### config.mk
export PLATFORM = asap7
export DESIGN_NAME = stream_out_port_flat
export DESIGN_NICKNAME = d
export VERILOG_FILES = /design/src/rtl/stream_out_port_if.sv /design/src/rtl/stream_out_port.sv /design/src/flat_wrapper.sv
export SDC_FILE = /design/constraint.sdc
export NUM_CORES = 1
export LEC_CHECK = 0
export ABC_CLOCK_PERIOD_IN_PS = 430
export BUFFER_PORTS_ARGS = -buffer_cell BUFx2_ASAP7_75t_R
export CAP_MARGIN = 20
export CELL_PAD_IN_SITES_DETAIL_PLACEMENT = 1
export CELL_PAD_IN_SITES_GLOBAL_PLACEMENT = 2
export CORE_MARGIN = 1
export CORE_UTILIZATION = 23
export CORNER = TC
export CTS_BUF_LIST = BUFx16f_ASAP7_75t_R
export CTS_CLUSTER_DIAMETER = 20
export DETAILED_ROUTE_END_ITERATION = 10
export HOLD_SLACK_MARGIN = 6.0
export MAX_ROUTING_LAYER = M5
export PLACE_DENSITY = 0.7
export SYNTH_ARGS = -nofsm -noshare
export SYNTH_HDL_FRONTEND = slang
export SYNTH_SLANG_ARGS = --single-unit
export TNS_END_PERCENT = 1
### constraint.sdc
# times in ps, capacitances in fF
create_clock -name aclk -period 430 [get_ports aclk]
set_input_delay 86 -clock aclk [delete_from_list [all_inputs] [get_ports aclk]]
set_output_delay 86 -clock aclk [all_outputs]
set_load 1 [all_outputs]
### src/rtl/stream_out_port_if.sv
// stream_out_port_if: AXI4-Stream video beat bundle.
// master drives data/valid/user/last, slave drives ready.
interface stream_out_port_if #(
   parameter int DSIZE = 24
);
   logic [DSIZE-1:0] axi_tdata;
   logic             axi_tvalid;
   logic             axi_tready;
   logic             axi_tuser;
   logic             axi_tlast;

   modport master (
      output axi_tdata,
      output axi_tvalid,
      output axi_tuser,
      output axi_tlast,
      input  axi_tready
   );

   modport slave (
      input  axi_tdata,
      input  axi_tvalid,
      input  axi_tuser,
      input  axi_tlast,
      output axi_tready
   );
endinterface

### src/rtl/stream_out_port.sv
// stream_out_port: FWFT FIFO to AXI4-Stream video master with frame sizing.
// Define STREAM_OUT_FSYNC_EN to hold each frame in ARM until fsync.
module stream_out_port #(
   parameter int DSIZE = 24
) (
   input  logic              aclk,
   input  logic              aresetn,
   input  logic              enable,
   input  logic [15:0]       vactive,
   input  logic [15:0]       hactive,
   input  logic              fsync,
   input  logic              fifo_empty,
   input  logic [DSIZE-1:0]  fifo_rdata,
   output logic              fifo_rd_en,
   stream_out_port_if.master axi,
   output logic              frame_done
);

   typedef enum logic [1:0] {
      IDLE   = 2'd0,
      ARM    = 2'd1,
      STREAM = 2'd2,
      DRAIN  = 2'd3
   } state_t;

   state_t           state_q, state_d;
   logic [15:0]      hact_q, hact_d;
   logic [15:0]      vact_q, vact_d;
   logic [15:0]      hcnt_q, hcnt_d;
   logic [15:0]      vcnt_q, vcnt_d;
   logic [DSIZE-1:0] tdata_q, tdata_d;
   logic             tvalid_q, tvalid_d;
   logic             tuser_q, tuser_d;
   logic             tlast_q, tlast_d;
   logic             done_q, done_d;

   logic start;
   logic hs;
   logic h_end;
   logic v_end;

   assign start = enable & (|vactive) & (|hactive);
   assign hs    = tvalid_q & axi.axi_tready;
   assign h_end = (hcnt_q == hact_q - 16'd1);
   assign v_end = (vcnt_q == vact_q - 16'd1);

`ifndef STREAM_OUT_FSYNC_EN
   logic unused_fsync;
   assign unused_fsync = fsync;
`endif

   always_ff @(posedge aclk) begin
      if (!aresetn) begin
         state_q <= IDLE;
      end else begin
         state_q <= state_d;
      end
   end

   always_comb begin
      state_d = state_q;
      unique case (state_q)
         IDLE: begin
            if (start) begin
`ifdef STREAM_OUT_FSYNC_EN
               state_d = ARM;
`else
               state_d = STREAM;
`endif
            end
         end
         ARM: begin
`ifdef STREAM_OUT_FSYNC_EN
            if (!enable) begin
               state_d = IDLE;
            end else if (fsync) begin
               state_d = STREAM;
            end
`else
            state_d = IDLE;
`endif
         end
         STREAM: begin
            if (fifo_rd_en && h_end && v_end) begin
               state_d = DRAIN;
            end
         end
         DRAIN: begin
            if (hs) begin
               state_d = IDLE;
            end
         end
         default: state_d = IDLE;
      endcase
   end

   // Pop only when the output register is free or being emptied this cycle.
   always_comb begin
      fifo_rd_en = 1'b0;
      if (aresetn && state_q == STREAM) begin
         fifo_rd_en = ~fifo_empty & (~tvalid_q | axi.axi_tready);
      end
      axi.axi_tdata  = tdata_q;
      axi.axi_tvalid = tvalid_q;
      axi.axi_tuser  = tuser_q;
      axi.axi_tlast  = tlast_q;
      frame_done     = done_q;
   end

   always_comb begin
      hact_d   = hact_q;
      vact_d   = vact_q;
      hcnt_d   = hcnt_q;
      vcnt_d   = vcnt_q;
      tdata_d  = tdata_q;
      tvalid_d = tvalid_q;
      tuser_d  = tuser_q;
      tlast_d  = tlast_q;
      done_d   = (state_q == DRAIN) & hs;
      if (state_q == IDLE && start) begin
         hact_d = hactive;
         vact_d = vactive;
         hcnt_d = '0;
         vcnt_d = '0;
      end
      if (fifo_rd_en) begin
         tdata_d  = fifo_rdata;
         tvalid_d = 1'b1;
         tuser_d  = (hcnt_q == 16'd0) && (vcnt_q == 16'd0);
         tlast_d  = h_end;
         if (h_end) begin
            hcnt_d = '0;
            vcnt_d = v_end ? 16'd0 : vcnt_q + 16'd1;
         end else begin
            hcnt_d = hcnt_q + 16'd1;
         end
      end else if (hs) begin
         tvalid_d = 1'b0;
      end
   end

   always_ff @(posedge aclk) begin
      if (!aresetn) begin
         hact_q   <= '0;
         vact_q   <= '0;
         hcnt_q   <= '0;
         vcnt_q   <= '0;
         tdata_q  <= '0;
         tvalid_q <= 1'b0;
         tuser_q  <= 1'b0;
         tlast_q  <= 1'b0;
         done_q   <= 1'b0;
      end else begin
         hact_q   <= hact_d;
         vact_q   <= vact_d;
         hcnt_q   <= hcnt_d;
         vcnt_q   <= vcnt_d;
         tdata_q  <= tdata_d;
         tvalid_q <= tvalid_d;
         tuser_q  <= tuser_d;
         tlast_q  <= tlast_d;
         done_q   <= done_d;
      end
   end

endmodule
### src/flat_wrapper.sv
// flat-port wrapper written by rule: the top's interface ports become plain ports
module stream_out_port_flat 
#(
   parameter int DSIZE = 24
)
  (aclk, aresetn, enable, vactive, hactive, fsync, fifo_empty, fifo_rdata, fifo_rd_en, frame_done, axi_axi_tdata, axi_axi_tvalid, axi_axi_tuser, axi_axi_tlast, axi_axi_tready);
  stream_out_port_if #(.DSIZE(DSIZE)) axi_i ();
  input  logic aclk;
  input  logic aresetn;
  input  logic enable;
  input  logic [15:0] vactive;
  input  logic [15:0] hactive;
  input  logic fsync;
  input  logic fifo_empty;
  input  logic [DSIZE-1:0] fifo_rdata;
  output logic fifo_rd_en;
  output logic frame_done;
  output wire logic [$bits(axi_i.axi_tdata)-1:0] axi_axi_tdata;
  output wire logic [$bits(axi_i.axi_tvalid)-1:0] axi_axi_tvalid;
  output wire logic [$bits(axi_i.axi_tuser)-1:0] axi_axi_tuser;
  output wire logic [$bits(axi_i.axi_tlast)-1:0] axi_axi_tlast;
  input wire logic [$bits(axi_i.axi_tready)-1:0] axi_axi_tready;
  assign axi_axi_tdata = axi_i.axi_tdata;
  assign axi_axi_tvalid = axi_i.axi_tvalid;
  assign axi_axi_tuser = axi_i.axi_tuser;
  assign axi_axi_tlast = axi_i.axi_tlast;
  assign axi_i.axi_tready = axi_axi_tready;
  stream_out_port #(.DSIZE(DSIZE)) u_core (.aclk(aclk), .aresetn(aresetn), .enable(enable), .vactive(vactive), .hactive(hactive), .fsync(fsync), .fifo_empty(fifo_empty), .fifo_rdata(fifo_rdata), .fifo_rd_en(fifo_rd_en), .axi(axi_i), .frame_done(frame_done));
endmodule
==> summary.md, run 1 <==
| Metric | Value |
|---|---|
| TritonCTS clock tree | `built` |
| Highest ir drop seen on vdd | `2.55 mV` |
| Final worst-path cycle share | `96.3%` |
| Most used cells in the layout excluding fill and tap cells | `DFFHQNx1_ASAP7_75t_R (94), BUFx2_ASAP7_75t_R (89), INVx1_ASAP7_75t_R (67)` |
| Count of cells along the worst register-to-register path | `10` |
| Starting density of the core | `23.2%` |
| Slew Limit Fails | `0` |
| Final wirelength | `1.80 mm` |
| Post-DR vias/cell | `6.77` |
| Slew Limit Headroom | `52.3%` |
| Synthesized area per cell | `0.128 sq um` |
| Area growth from synthesis to layout | `18.0%` |
| Initial DRC count | `152` |
| Highest Clock Rate | `2420 MHz` |
| Ant. Diodes | `0` |
| Worst hold-check path type | `reg2reg` |
| Clock-pin slew on the worst setup and hold paths | `15 ps` |
| Placed Cells | `830` |
| Setup slack of the most critical reg-to-reg path | `16 ps` |
| Storage cell area | `27.4 sq um` |
| Overall overflow remaining after global route | `0` |
| Routed Antenna Nets | `0` |
| Slew at the pin closest to its max-slew limit | `153 ps` |
| Hold endpoint | `u_core.axi.axi_tlast` |
| Synth Cell Area | `78.5 sq um` |
| Non-Filler Cell Area, Final | `92.6 sq um` |
| Width of the die | `20.5 microns` |
| Filler instances | `1,779` |
| Final hold violations | `0` |
| Final setup TNS | `0 ps` |
| Type of origin of the critical path | `flop` |
| Setup bufs post-CTS | `0` |
| Area of the multi-input gates | `45.3 sq um` |
| Wire length of the first global-routing pass | `2.78 mm` |
| Initial DRT Pass Iterations | `3` |
| Critical path capture point type | `flop` |
| Vias post-DR | `5,728` |
| Leakage power of the design | `86.9 nW` |
| Worst Setup SP | `u_core.hact_q[4]` |
| Via count of the first global-routing pass | `5,438` |
| Total GRT Usage | `6.91%` |
| Final setup violating endpoints | `0` |
| Die Outline Area | `419 sq um` |
| Buffers on Ports | `89` |
| Maximum clock skew at final layout | `5.33 ps` |
| Source-to-sink clock delay at the later pin of the worst-skew pair | `51 ps` |
| Number of maximum-capacitance violations | `0` |
| Endpoint of the worst-slack reg-to-reg timing path | `u_core.vcnt_q[5]` |
| Hold-fix buffers, CTS | `0` |
| Worst reg2reg startpoint | `u_core.hact_q[4]` |
| Smallest setup slack after layout | `16.1 ps` |
| Pin count of the biggest net entering global routing | `68` |
| Placement Setup Slack | `14.0 ps` |
| Post-route insts no fill | `846` |
| Number of buffers on the longest clock path | `2` |
| Cell row count | `68` |
| Hold Path Stages | `1` |
| Number of nets in the layout | `767` |
| Yosys reg bits | `94` |
| Share of the yosys chip area belonging to registers | `34.9%` |
| Number of primary I/O pins | `91` |
| Routability congestion estimate from global placement | `0.556` |
| HP Start | `u_core.axi.axi_tlast` |
| Distinct cell type count of the synthesized netlist | `31` |
| Die Y | `20.5 microns` |
| Outcome | `complete, no violations` |
| Power density of the placed cells | `7530 mW/mm^2` |
| Placement Cell Area | `88.8 sq um` |
| Unrepaired setup endpoints after global routing | `no` |
| Remaining DRCs | `0` |
| Post-CTS sizing | `0` |
| Number of clock buffers inserted by TritonCTS | `9` |
| Required time at the endpoint of the critical path | `462 ps` |
| Tmin final | `414 ps` |
| Core region area | `338 sq um` |
| Root Buffer | `BUFx16f_ASAP7_75t_R` |
| Post-detail-place hpwl | `1.33 mm` |
| CTS Sinks | `94` |
| Total design power | `0.697 mW` |
| Final hold slack | `61.0 ps` |
| Post-layout utilization of the core | `27.4%` |
| Syn nets | `678` |
| Critical path start-end classification | `reg2reg` |
| Count of yosys warnings during synthesis | `1` |
| Post-detailed-route wirelength per cell | `2.12 microns` |
| Crit path DAT | `446 ps` |
| Cell count after synthesis | `616` |
| Maximum fanout count along the critical path | `12` |
| Clock H-tree levels | `3` |
| Most frequent standard cell in the layout excluding fill and tap cells | `DFFHQNx1_ASAP7_75t_R` |
| Ratio of cells with drive above 1 in the final layout | `44.8%` |
flip-flops by register name, summed over array words and instances (netlist names):
signal                 cells
u_core.axi.axi_tvalid      1
u_core.frame_done          1
u_core.hcnt_q             16
u_core.vcnt_q             16
u_core.axi.axi_tuser       1
u_core.axi.axi_tdata      24
u_core.state_q             2
u_core.hact_q             16
u_core.vact_q             16
u_core.axi.axi_tlast       1
final cells by class:
cell class	instances	share of cell area [%]
repair buffers	115	9.96
clock buffers	11	3.81
inverters	67	3.16
multi-input cells	418	48.9
well taps	136	4.28
clock inverters	5	0.346
flip-flops and latches	94	29.6
cells in the mapped netlist:
cell type             number  area share [%]
DFFHQNx1_ASAP7_75t_R      94              35
INVx1_ASAP7_75t_R         67             3.7
OA211x2_ASAP7_75t_R       64             9.5
NAND2x1_ASAP7_75t_R       44             4.9
OR2x2_ASAP7_75t_R         39             4.3
BUFx2_ASAP7_75t_R         32             3.0
AO21x1_ASAP7_75t_R        31             3.5
AND3x1_ASAP7_75t_R        30             3.3
XNOR2x2_ASAP7_75t_R       27             5.5
OR4x1_ASAP7_75t_R         24             3.1
AND4x1_ASAP7_75t_R        18             2.3
XOR2x2_ASAP7_75t_R        18             3.7
AND2x2_ASAP7_75t_R        17             1.9
OR3x1_ASAP7_75t_R         17             1.9
OA21x2_ASAP7_75t_R        14             1.8
NOR2x1_ASAP7_75t_R        13             1.4
AND5x1_ASAP7_75t_R        11             1.6
OAI21x1_ASAP7_75t_R       11             1.6
AOI21x1_ASAP7_75t_R       10             1.5
OR5x1_ASAP7_75t_R          9             1.3
AO21x2_ASAP7_75t_R         5            0.65
NOR3x1_ASAP7_75t_R         5             1.0
AOI211x1_ASAP7_75t_R       4            0.89
BUFx6f_ASAP7_75t_R         3            0.56
BUFx3_ASAP7_75t_R          2            0.22
OA221x2_ASAP7_75t_R        2            0.59
AND5x2_ASAP7_75t_R         1            0.37
AO32x1_ASAP7_75t_R         1            0.15
NAND3x1_ASAP7_75t_R        1            0.20
OAI22x1_ASAP7_75t_R        1            0.19
XNOR2x1_ASAP7_75t_R        1            0.22
per-layer routing:
layer	wire, microns	part of all wire [%]	vias to the layer above	global-route usage (%)
M1	-	-	2343	-
M2	854	48	3189	13.2
M3	776	43	167	9.58
M4	120	6.7	29	1.66
M5	43	2.4	0	1.62
M6	0	0	0	-
M7	0	0	-	-
kinds of logic (layout without fill, tap and decap cells):
logic type                Yosys count  after routing  share of synthesized area, %
and+or+nand+nor                   229            229                          27.8
AOI/OAI and AO/OA                 143            143                          20.4
buffers and inverters             104            198                          7.48
DFF                                94             94                          34.9
xor gates and xnor gates           46             46                          9.41
worst max-delay path, cell delays in order, from the launching register on:
cell and delay, ps:
DFFHQNx1_ASAP7_75t_R 71, AND5x2_ASAP7_75t_R 47, BUFx3_ASAP7_75t_R 26, NAND2x1_ASAP7_75t_R 15, OR5x1_ASAP7_75t_R 46, AND4x1_ASAP7_75t_R 21, OR4x1_ASAP7_75t_R 53, OR4x1_ASAP7_75t_R 47
BUFx6f_ASAP7_75t_R 26, AO21x1_ASAP7_75t_R 28, OAI21x1_ASAP7_75t_R 9
worst max path at each step:
stage,endpoint,slack [ps],depth (start not counted)
finish,u_core.vcnt_q[5],16,10
global route,u_core.vcnt_q[5],5,10
CTS,u_core.vcnt_q[5],14,10
detailed placement,u_core.hcnt_q[7],14,9
global placement,u_core.hcnt_q[3],13,9
floorplan,u_core.vcnt_q[12],11,10
power by group:
part	switching (mW)	leakage, nW	total (mW)	internal [mW]
Sequential	0.00996	20.9	0.285	0.275
Clock	0.111	5.93	0.289	0.179
Combinational	0.0551	60.0	0.123	0.0676
(Power assumes the default switching activity.)
==> inputs of run 2 (changes only) <==
==> constraint.sdc (replaced) <==
# times in ps, capacitances in fF
create_clock -name aclk -period 430 [get_ports aclk]
set_input_delay 86 -clock aclk [delete_from_list [all_inputs] [get_ports aclk]]
set_output_delay 86 -clock aclk [all_outputs]
set_load 5 [all_outputs]
==> run 2 against run 1 <==
Net effect:
- highest routed layer unchanged
- via count is 2.0% lower
- setup slack got worse by 1.9 ps
- sequential share of layout area grew 0.18 points
- critical endpoint unchanged
- critical path depth is the same
- clock-buffer cell count down 2
- non-clock buffer count up 1
- maximum frequency is 0.45% lower
- core utilization decreased by 0.17 points
- design area decreased by 0.61%
==> summary.md, run 2 (synthesis gave the netlist of run 1 again) <==
| Metric | Value |
|---|---|
| Slew at the pin closest to its max-slew limit | `150 ps` |
| Post-detailed-route wirelength per cell | `2.12 microns` |
| Final hold violations | `0` |
| Unrepaired setup endpoints after global routing | `no` |
| Number of maximum-capacitance violations | `0` |
| Cell row count | `68` |
| Buffers on Ports | `89` |
| Final setup TNS | `0 ps` |
| Number of primary I/O pins | `91` |
| Initial DRC count | `114` |
| Smallest setup slack after layout | `14.2 ps` |
| Critical path start-end classification | `reg2reg` |
| Width of the die | `20.5 microns` |
| Vias post-DR | `5,615` |
| Placement Setup Slack | `15.1 ps` |
| Storage cell area | `27.4 sq um` |
| Routed Antenna Nets | `0` |
| Initial DRT Pass Iterations | `3` |
| Final wirelength | `1.80 mm` |
| Area of the multi-input gates | `45.3 sq um` |
| Total design power | `0.665 mW` |
| Slew Limit Fails | `0` |
| Tmin final | `416 ps` |
| TritonCTS clock tree | `built` |
| Worst hold-check path type | `reg2reg` |
| Type of origin of the critical path | `flop` |
| Highest Clock Rate | `2410 MHz` |
| Post-CTS sizing | `0` |
| Power density of the placed cells | `7220 mW/mm^2` |
| Root Buffer | `BUFx16f_ASAP7_75t_R` |
| Hold-fix buffers, CTS | `0` |
| Most frequent standard cell in the layout excluding fill and tap cells | `DFFHQNx1_ASAP7_75t_R` |
| Post-layout utilization of the core | `27.2%` |
| Number of buffers on the longest clock path | `2` |
| Maximum clock skew at final layout | `6.52 ps` |
| Ant. Diodes | `0` |
| Pin count of the biggest net entering global routing | `68` |
| Critical path capture point type | `flop` |
| Maximum fanout count along the critical path | `12` |
| Core region area | `338 sq um` |
| Remaining DRCs | `0` |
| CTS Sinks | `94` |
| Routability congestion estimate from global placement | `0.555` |
| Area growth from synthesis to layout | `17.2%` |
| Leakage power of the design | `86.0 nW` |
| Overall overflow remaining after global route | `0` |
| Crit path DAT | `448 ps` |
| Die Y | `20.5 microns` |
| Required time at the endpoint of the critical path | `462 ps` |
| Total GRT Usage | `6.88%` |
| Source-to-sink clock delay at the later pin of the worst-skew pair | `52 ps` |
| Post-DR vias/cell | `6.64` |
| Final worst-path cycle share | `96.7%` |
| Wire length of the first global-routing pass | `2.77 mm` |
| Most used cells in the layout excluding fill and tap cells | `DFFHQNx1_ASAP7_75t_R (94), BUFx2_ASAP7_75t_R (89), INVx1_ASAP7_75t_R (70)` |
| Number of clock buffers inserted by TritonCTS | `9` |
| Clock H-tree levels | `3` |
| Largest register FFs | `24` |
| Slew Limit Headroom | `53.2%` |
| Setup slack of the most critical reg-to-reg path | `14 ps` |
| Setup bufs post-CTS | `0` |
| Ratio of cells with drive above 1 in the final layout | `44.4%` |
| Number of nets in the layout | `768` |
| Highest ir drop seen on vdd | `2.68 mV` |
| Final setup violating endpoints | `0` |
| Starting density of the core | `23.2%` |
| Die Outline Area | `419 sq um` |
| Via count of the first global-routing pass | `5,466` |
| Filler instances | `1,803` |
| Post-detail-place hpwl | `1.33 mm` |
| Clock-pin slew on the worst setup and hold paths | `12 ps` |
| Outcome | `complete, no violations` |
==> run 2: cell count changes in the layout (fill, tap and decap cells not counted), sizes merged <==
| cell | previous run | this run |
|---|---|---|
| BUF | 126 | 125 |
| INV | 72 | 73 |
==> run 2: final timing paths <==
path | start | to | cells after the start
max reg2reg | u_core.hact_q[4] | u_core.vcnt_q[5] | 10
min | u_core.axi.axi_tlast | u_core.axi.axi_tlast | 1
max | u_core.hact_q[4] | u_core.vcnt_q[5] | 10
min reg2reg | u_core.axi.axi_tlast | u_core.axi.axi_tlast | 1
==> run 2: critical path, stage by stage, from the launching register on <==
cell and delay [ps]:
DFFHQNx1_ASAP7_75t_R 72, AND5x2_ASAP7_75t_R 48, BUFx3_ASAP7_75t_R 26, NAND2x1_ASAP7_75t_R 15
OR5x1_ASAP7_75t_R 46, AND4x1_ASAP7_75t_R 22, OR4x1_ASAP7_75t_R 53, OR4x1_ASAP7_75t_R 46
BUFx6f_ASAP7_75t_R 25, AO21x1_ASAP7_75t_R 28, OAI21x1_ASAP7_75t_R 8
==> run 2: layout make-up <==
class                      count  share of cell area (%)
clock buffer                   9                    3.14
timing repair buffer         116                    10.1
multi-input combinational    418                    49.2
sequential                    94                    29.8
clock inverter                 6                   0.333
tap                          136                    4.31
inverter                      67                    3.18
==> run 2: stage by stage <==
step	instance area, sq um	cells	hold slack, ps
floorplan	78.5	616	56.2
global placement	88.9	831	59.0
detailed placement	88.9	831	60.3
CTS	92.1	846	59.1
global route	92.1	846	63.2
finish	92.1	846	60.0
==> run 2: metal layers <==
layer  wire [microns]  up-vias  GRT usage, %
M7                  0        -             -
M6                  0        0             -
M5                 37        0          1.51
M4                108       28          1.54
M3                769      174          9.41
M2                882     3069          13.5
M1                  -     2344             -
==> run 2: power breakdown <==
part           leakage [nW]  internal, mW  switching, mW
logic                  60.2        0.0677         0.0609
registers              20.9         0.276        0.00998
clock network          4.83         0.146          0.104
==> inputs of run 3 (changes only) <==
--- a/config.mk
+++ b/config.mk
@@ -5,6 +5,7 @@
 export SDC_FILE = /design/constraint.sdc
 export NUM_CORES = 1
 export LEC_CHECK = 0
+export ABC_AREA = 1
 export ABC_CLOCK_PERIOD_IN_PS = 430
 export BUFFER_PORTS_ARGS = -buffer_cell BUFx2_ASAP7_75t_R
 export CAP_MARGIN = 20
@@ -18,7 +19,7 @@
 export DETAILED_ROUTE_END_ITERATION = 10
 export HOLD_SLACK_MARGIN = 6.0
 export MAX_ROUTING_LAYER = M5
-export PLACE_DENSITY = 0.7
+export PLACE_DENSITY = 0.69
 export SYNTH_ARGS = -nofsm -noshare
 export SYNTH_HDL_FRONTEND = slang
 export SYNTH_SLANG_ARGS = --single-unit
==> run 3 against run 2 <==
Net effect:
- worst hold slack got worse by 0.86 ps
- sequential share of layout area shrank 6.0 points
- highest routed layer unchanged
- design area increased by 25%
- register-to-register slack improved by 14 ps
- synthesized cell count increased by 33%
- area after synthesis grew 28%
- maximum frequency is 3.1% higher
- largest cell class unchanged
==> summary.md, run 3 <==
| Metric | Value |
|---|---|
| TritonCTS clock tree | `built` |
| Total design power | `0.777 mW` |
| Final setup TNS | `0 ps` |
| Most used cells in the layout excluding fill and tap cells | `NAND2x1_ASAP7_75t_R (109), INVx1_ASAP7_75t_R (100), DFFHQNx1_ASAP7_75t_R (94)` |
| Number of clock buffers inserted by TritonCTS | `9` |
| Slew Limit Headroom | `46.1%` |
| Via count of the first global-routing pass | `7,030` |
| Chain of cells forming the critical path | `INVx1, NOR2x1, INVx1, OR3x1, NOR2x1, BUFx6f, BUFx2` |
| Most used flip-flop cell after synthesis | `DFFHQNx1_ASAP7_75t_R` |
| Source-to-sink clock delay at the later pin of the worst-skew pair | `52 ps` |
| Critical path start-end classification | `reg2out` |
| Final setup violating endpoints | `0` |
| Core region area | `433 sq um` |
| Width of the die | `22.9 microns` |
| Syn nets | `882` |
| Filler instances | `2,297` |
| Top cells by area in the synthesized netlist | `DFFHQNx1_ASAP7_75t_R (27%), NAND2x1_ASAP7_75t_R (9.5%), OA21x2_ASAP7_75t_R (8.4%)` |
| Biggest cell delay along the critical path | `64 ps` |
| Initial DRC count | `59` |
| Critical-path cell with the highest stage delay | `DFFHQNx1_ASAP7_75t_R` |
| Remaining DRCs | `0` |
| Share of the synthesized area in the top cell type | `27.3%` |
| Crit path DAT | `317 ps` |
| Most instantiated cells after synthesis | `NAND2x1_ASAP7_75t_R (109), INVx1_ASAP7_75t_R (101), DFFHQNx1_ASAP7_75t_R (94)` |
| Total GRT Usage | `6.91%` |
| Slew Limit Fails | `0` |
| Cell with the most instances after synthesis | `NAND2x1_ASAP7_75t_R` |
| Post-detailed-route wirelength per cell | `2.11 microns` |
| Power density of the placed cells | `6750 mW/mm^2` |
| Clock H-tree levels | `3` |
| Post-CTS sizing | `0` |
| Ant. Diodes | `0` |
| Synthesized area per cell | `0.123 sq um` |
| Highest ir drop seen on vdd | `2.21 mV` |
| Wire length of the first global-routing pass | `3.52 mm` |
| Routability congestion estimate from global placement | `0.552` |
| Vias post-DR | `6,852` |
| Initial DRT Pass Iterations | `4` |
| Slew at the pin closest to its max-slew limit | `172 ps` |
| Clock-pin slew on the worst setup and hold paths | `13 ps` |
| Kind of cell with the highest combined delay on the critical path | `buffers and inverters` |
| Most frequent standard cell in the layout excluding fill and tap cells | `NAND2x1_ASAP7_75t_R` |
| Worst hold-check path type | `in2reg` |
| Outcome | `complete, no violations` |
| Root Buffer | `BUFx16f_ASAP7_75t_R` |
| Proportion of synthesized flip-flops having asynchronous set or reset | `0%` |
| Starting density of the core | `23.2%` |
| Final wirelength | `2.26 mm` |
| Ratio of cells with drive above 1 in the final layout | `36.5%` |
| Distinct cell type count of the synthesized netlist | `33` |
| Number of buffers on the longest clock path | `2` |
| Share of the yosys chip area belonging to registers | `27.3%` |
| Die Outline Area | `525 sq um` |
| Hold-fix buffers, CTS | `0` |
| Post-detail-place hpwl | `1.75 mm` |
| Required time at the endpoint of the critical path | `344 ps` |
| Type of origin of the critical path | `flop` |
| Overall overflow remaining after global route | `0` |
| Number of nets in the layout | `974` |
| Leading area contributor after synthesis | `DFFHQNx1_ASAP7_75t_R` |
| Buffers on Ports | `89` |
| Setup bufs post-CTS | `0` |
| CTS Sinks | `94` |
| Routed Antenna Nets | `0` |
| Tmin final | `403 ps` |
| Largest register FFs | `24` |
| Synth Cell Area | `101 sq um` |
| Final hold violations | `0` |
| Cell row count | `77` |
| Maximum fanout count along the critical path | `26` |
| Cell count after synthesis | `820` |
| Die Y | `22.9 microns` |
| Count of yosys warnings during synthesis | `1` |
| Number of maximum-capacitance violations | `0` |
| Leakage power of the design | `102 nW` |
| Number of primary I/O pins | `91` |
| Yosys reg bits | `94` |
| Final worst-path cycle share | `93.8%` |
| Maximum clock skew at final layout | `4.97 ps` |
| Number of buffer and inverter instances along the worst setup path | `4` |
| Pin count of the biggest net entering global routing | `66` |
| Unrepaired setup endpoints after global routing | `no` |
| Critical path capture point type | `primary output` |
| Highest Clock Rate | `2480 MHz` |
| Area growth from synthesis to layout | `14.5%` |
| Post-DR vias/cell | `6.40` |
| Final hold slack | `59.1 ps` |
-- run 3: cell types whose count changed after synthesis, sizes merged, moves of 15 or more --
cell | before | now
NAND2 | 44 | 114
NOR2 | 13 | 82
OA21 | 14 | 83
AOI21 | 10 | 54
OA211 | 64 | 21
NAND3 | 1 | 42
INV | 67 | 102
OR2 | 39 | 4
XOR2 | 18 | 46
OAI21 | 11 | 37
AO21 | 36 | 14
XNOR2 | 28 | 7
AND3 | 30 | 12
OR4 | 24 | 9
-- run 3: worst paths after layout --
path	slack, ps	end	cells past startpoint	start
max reg2reg	28	u_core.vcnt_q[10]	12	u_core.hact_q[1]
min reg2reg	61	u_core.state_q[0]	1	u_core.state_q[0]
min	59	u_core.axi.axi_tdata[19]	2	fifo_rdata[19]
max	27	fifo_rd_en	7	u_core.state_q[0]
-- run 3: report_power, final --
| group | internal (mW) | switching, mW | leakage (nW) |
|---|---|---|---|
| Combinational | 0.0893 | 0.116 | 75.7 |
| Clock | 0.167 | 0.119 | 5.73 |
| Sequential | 0.275 | 0.0110 | 20.9 |
| Total | 0.531 | 0.247 | 102 |
-- run 3: layer usage --
metal / wire [microns] / track usage (%) / vias up
M7: 0 / - / -
M6: 0 / - / 0
M5: 121 / 2.44 / 0
M4: 64 / 1.00 / 104
M3: 1150 / 11.1 / 159
M2: 924 / 11.3 / 3732
M1: - / - / 2857
-- run 3: through the flow --
step | area, sq um | utilization [%] | worst slack (ps) | instances
2_1_floorplan | 101 | - | 44.7 | 820
3_3_place_gp | 111 | 25.7 | 32.5 | 1055
6_report | 115 | 26.6 | 26.8 | 1071
5_1_grt | 115 | 26.6 | 12.7 | 1071
3_5_place_dp | 111 | 25.7 | 33.8 | 1055
4_1_cts | 115 | 26.6 | 23.8 | 1071
-- run 3: kinds of logic after synthesis --
kind of cell	synth area share, %
and+or+nand+nor	33.1
AOI/OAI and AO/OA	23.3
DFF	27.3
buffers and inverters	7.87
xor gates and xnor gates	8.48
-- run 3: area by class of cell --
class / instances / area (sq um) / share of cell area, %
clock buffers: 10 / 3.21 / 2.79
inverters: 102 / 4.49 / 3.90
well taps: 154 / 4.49 / 3.90
clock inverters: 6 / 0.525 / 0.456
multi-input cells: 586 / 65.2 / 56.7
repair buffers: 119 / 9.75 / 8.47
flip-flops and latches: 94 / 27.4 / 23.8
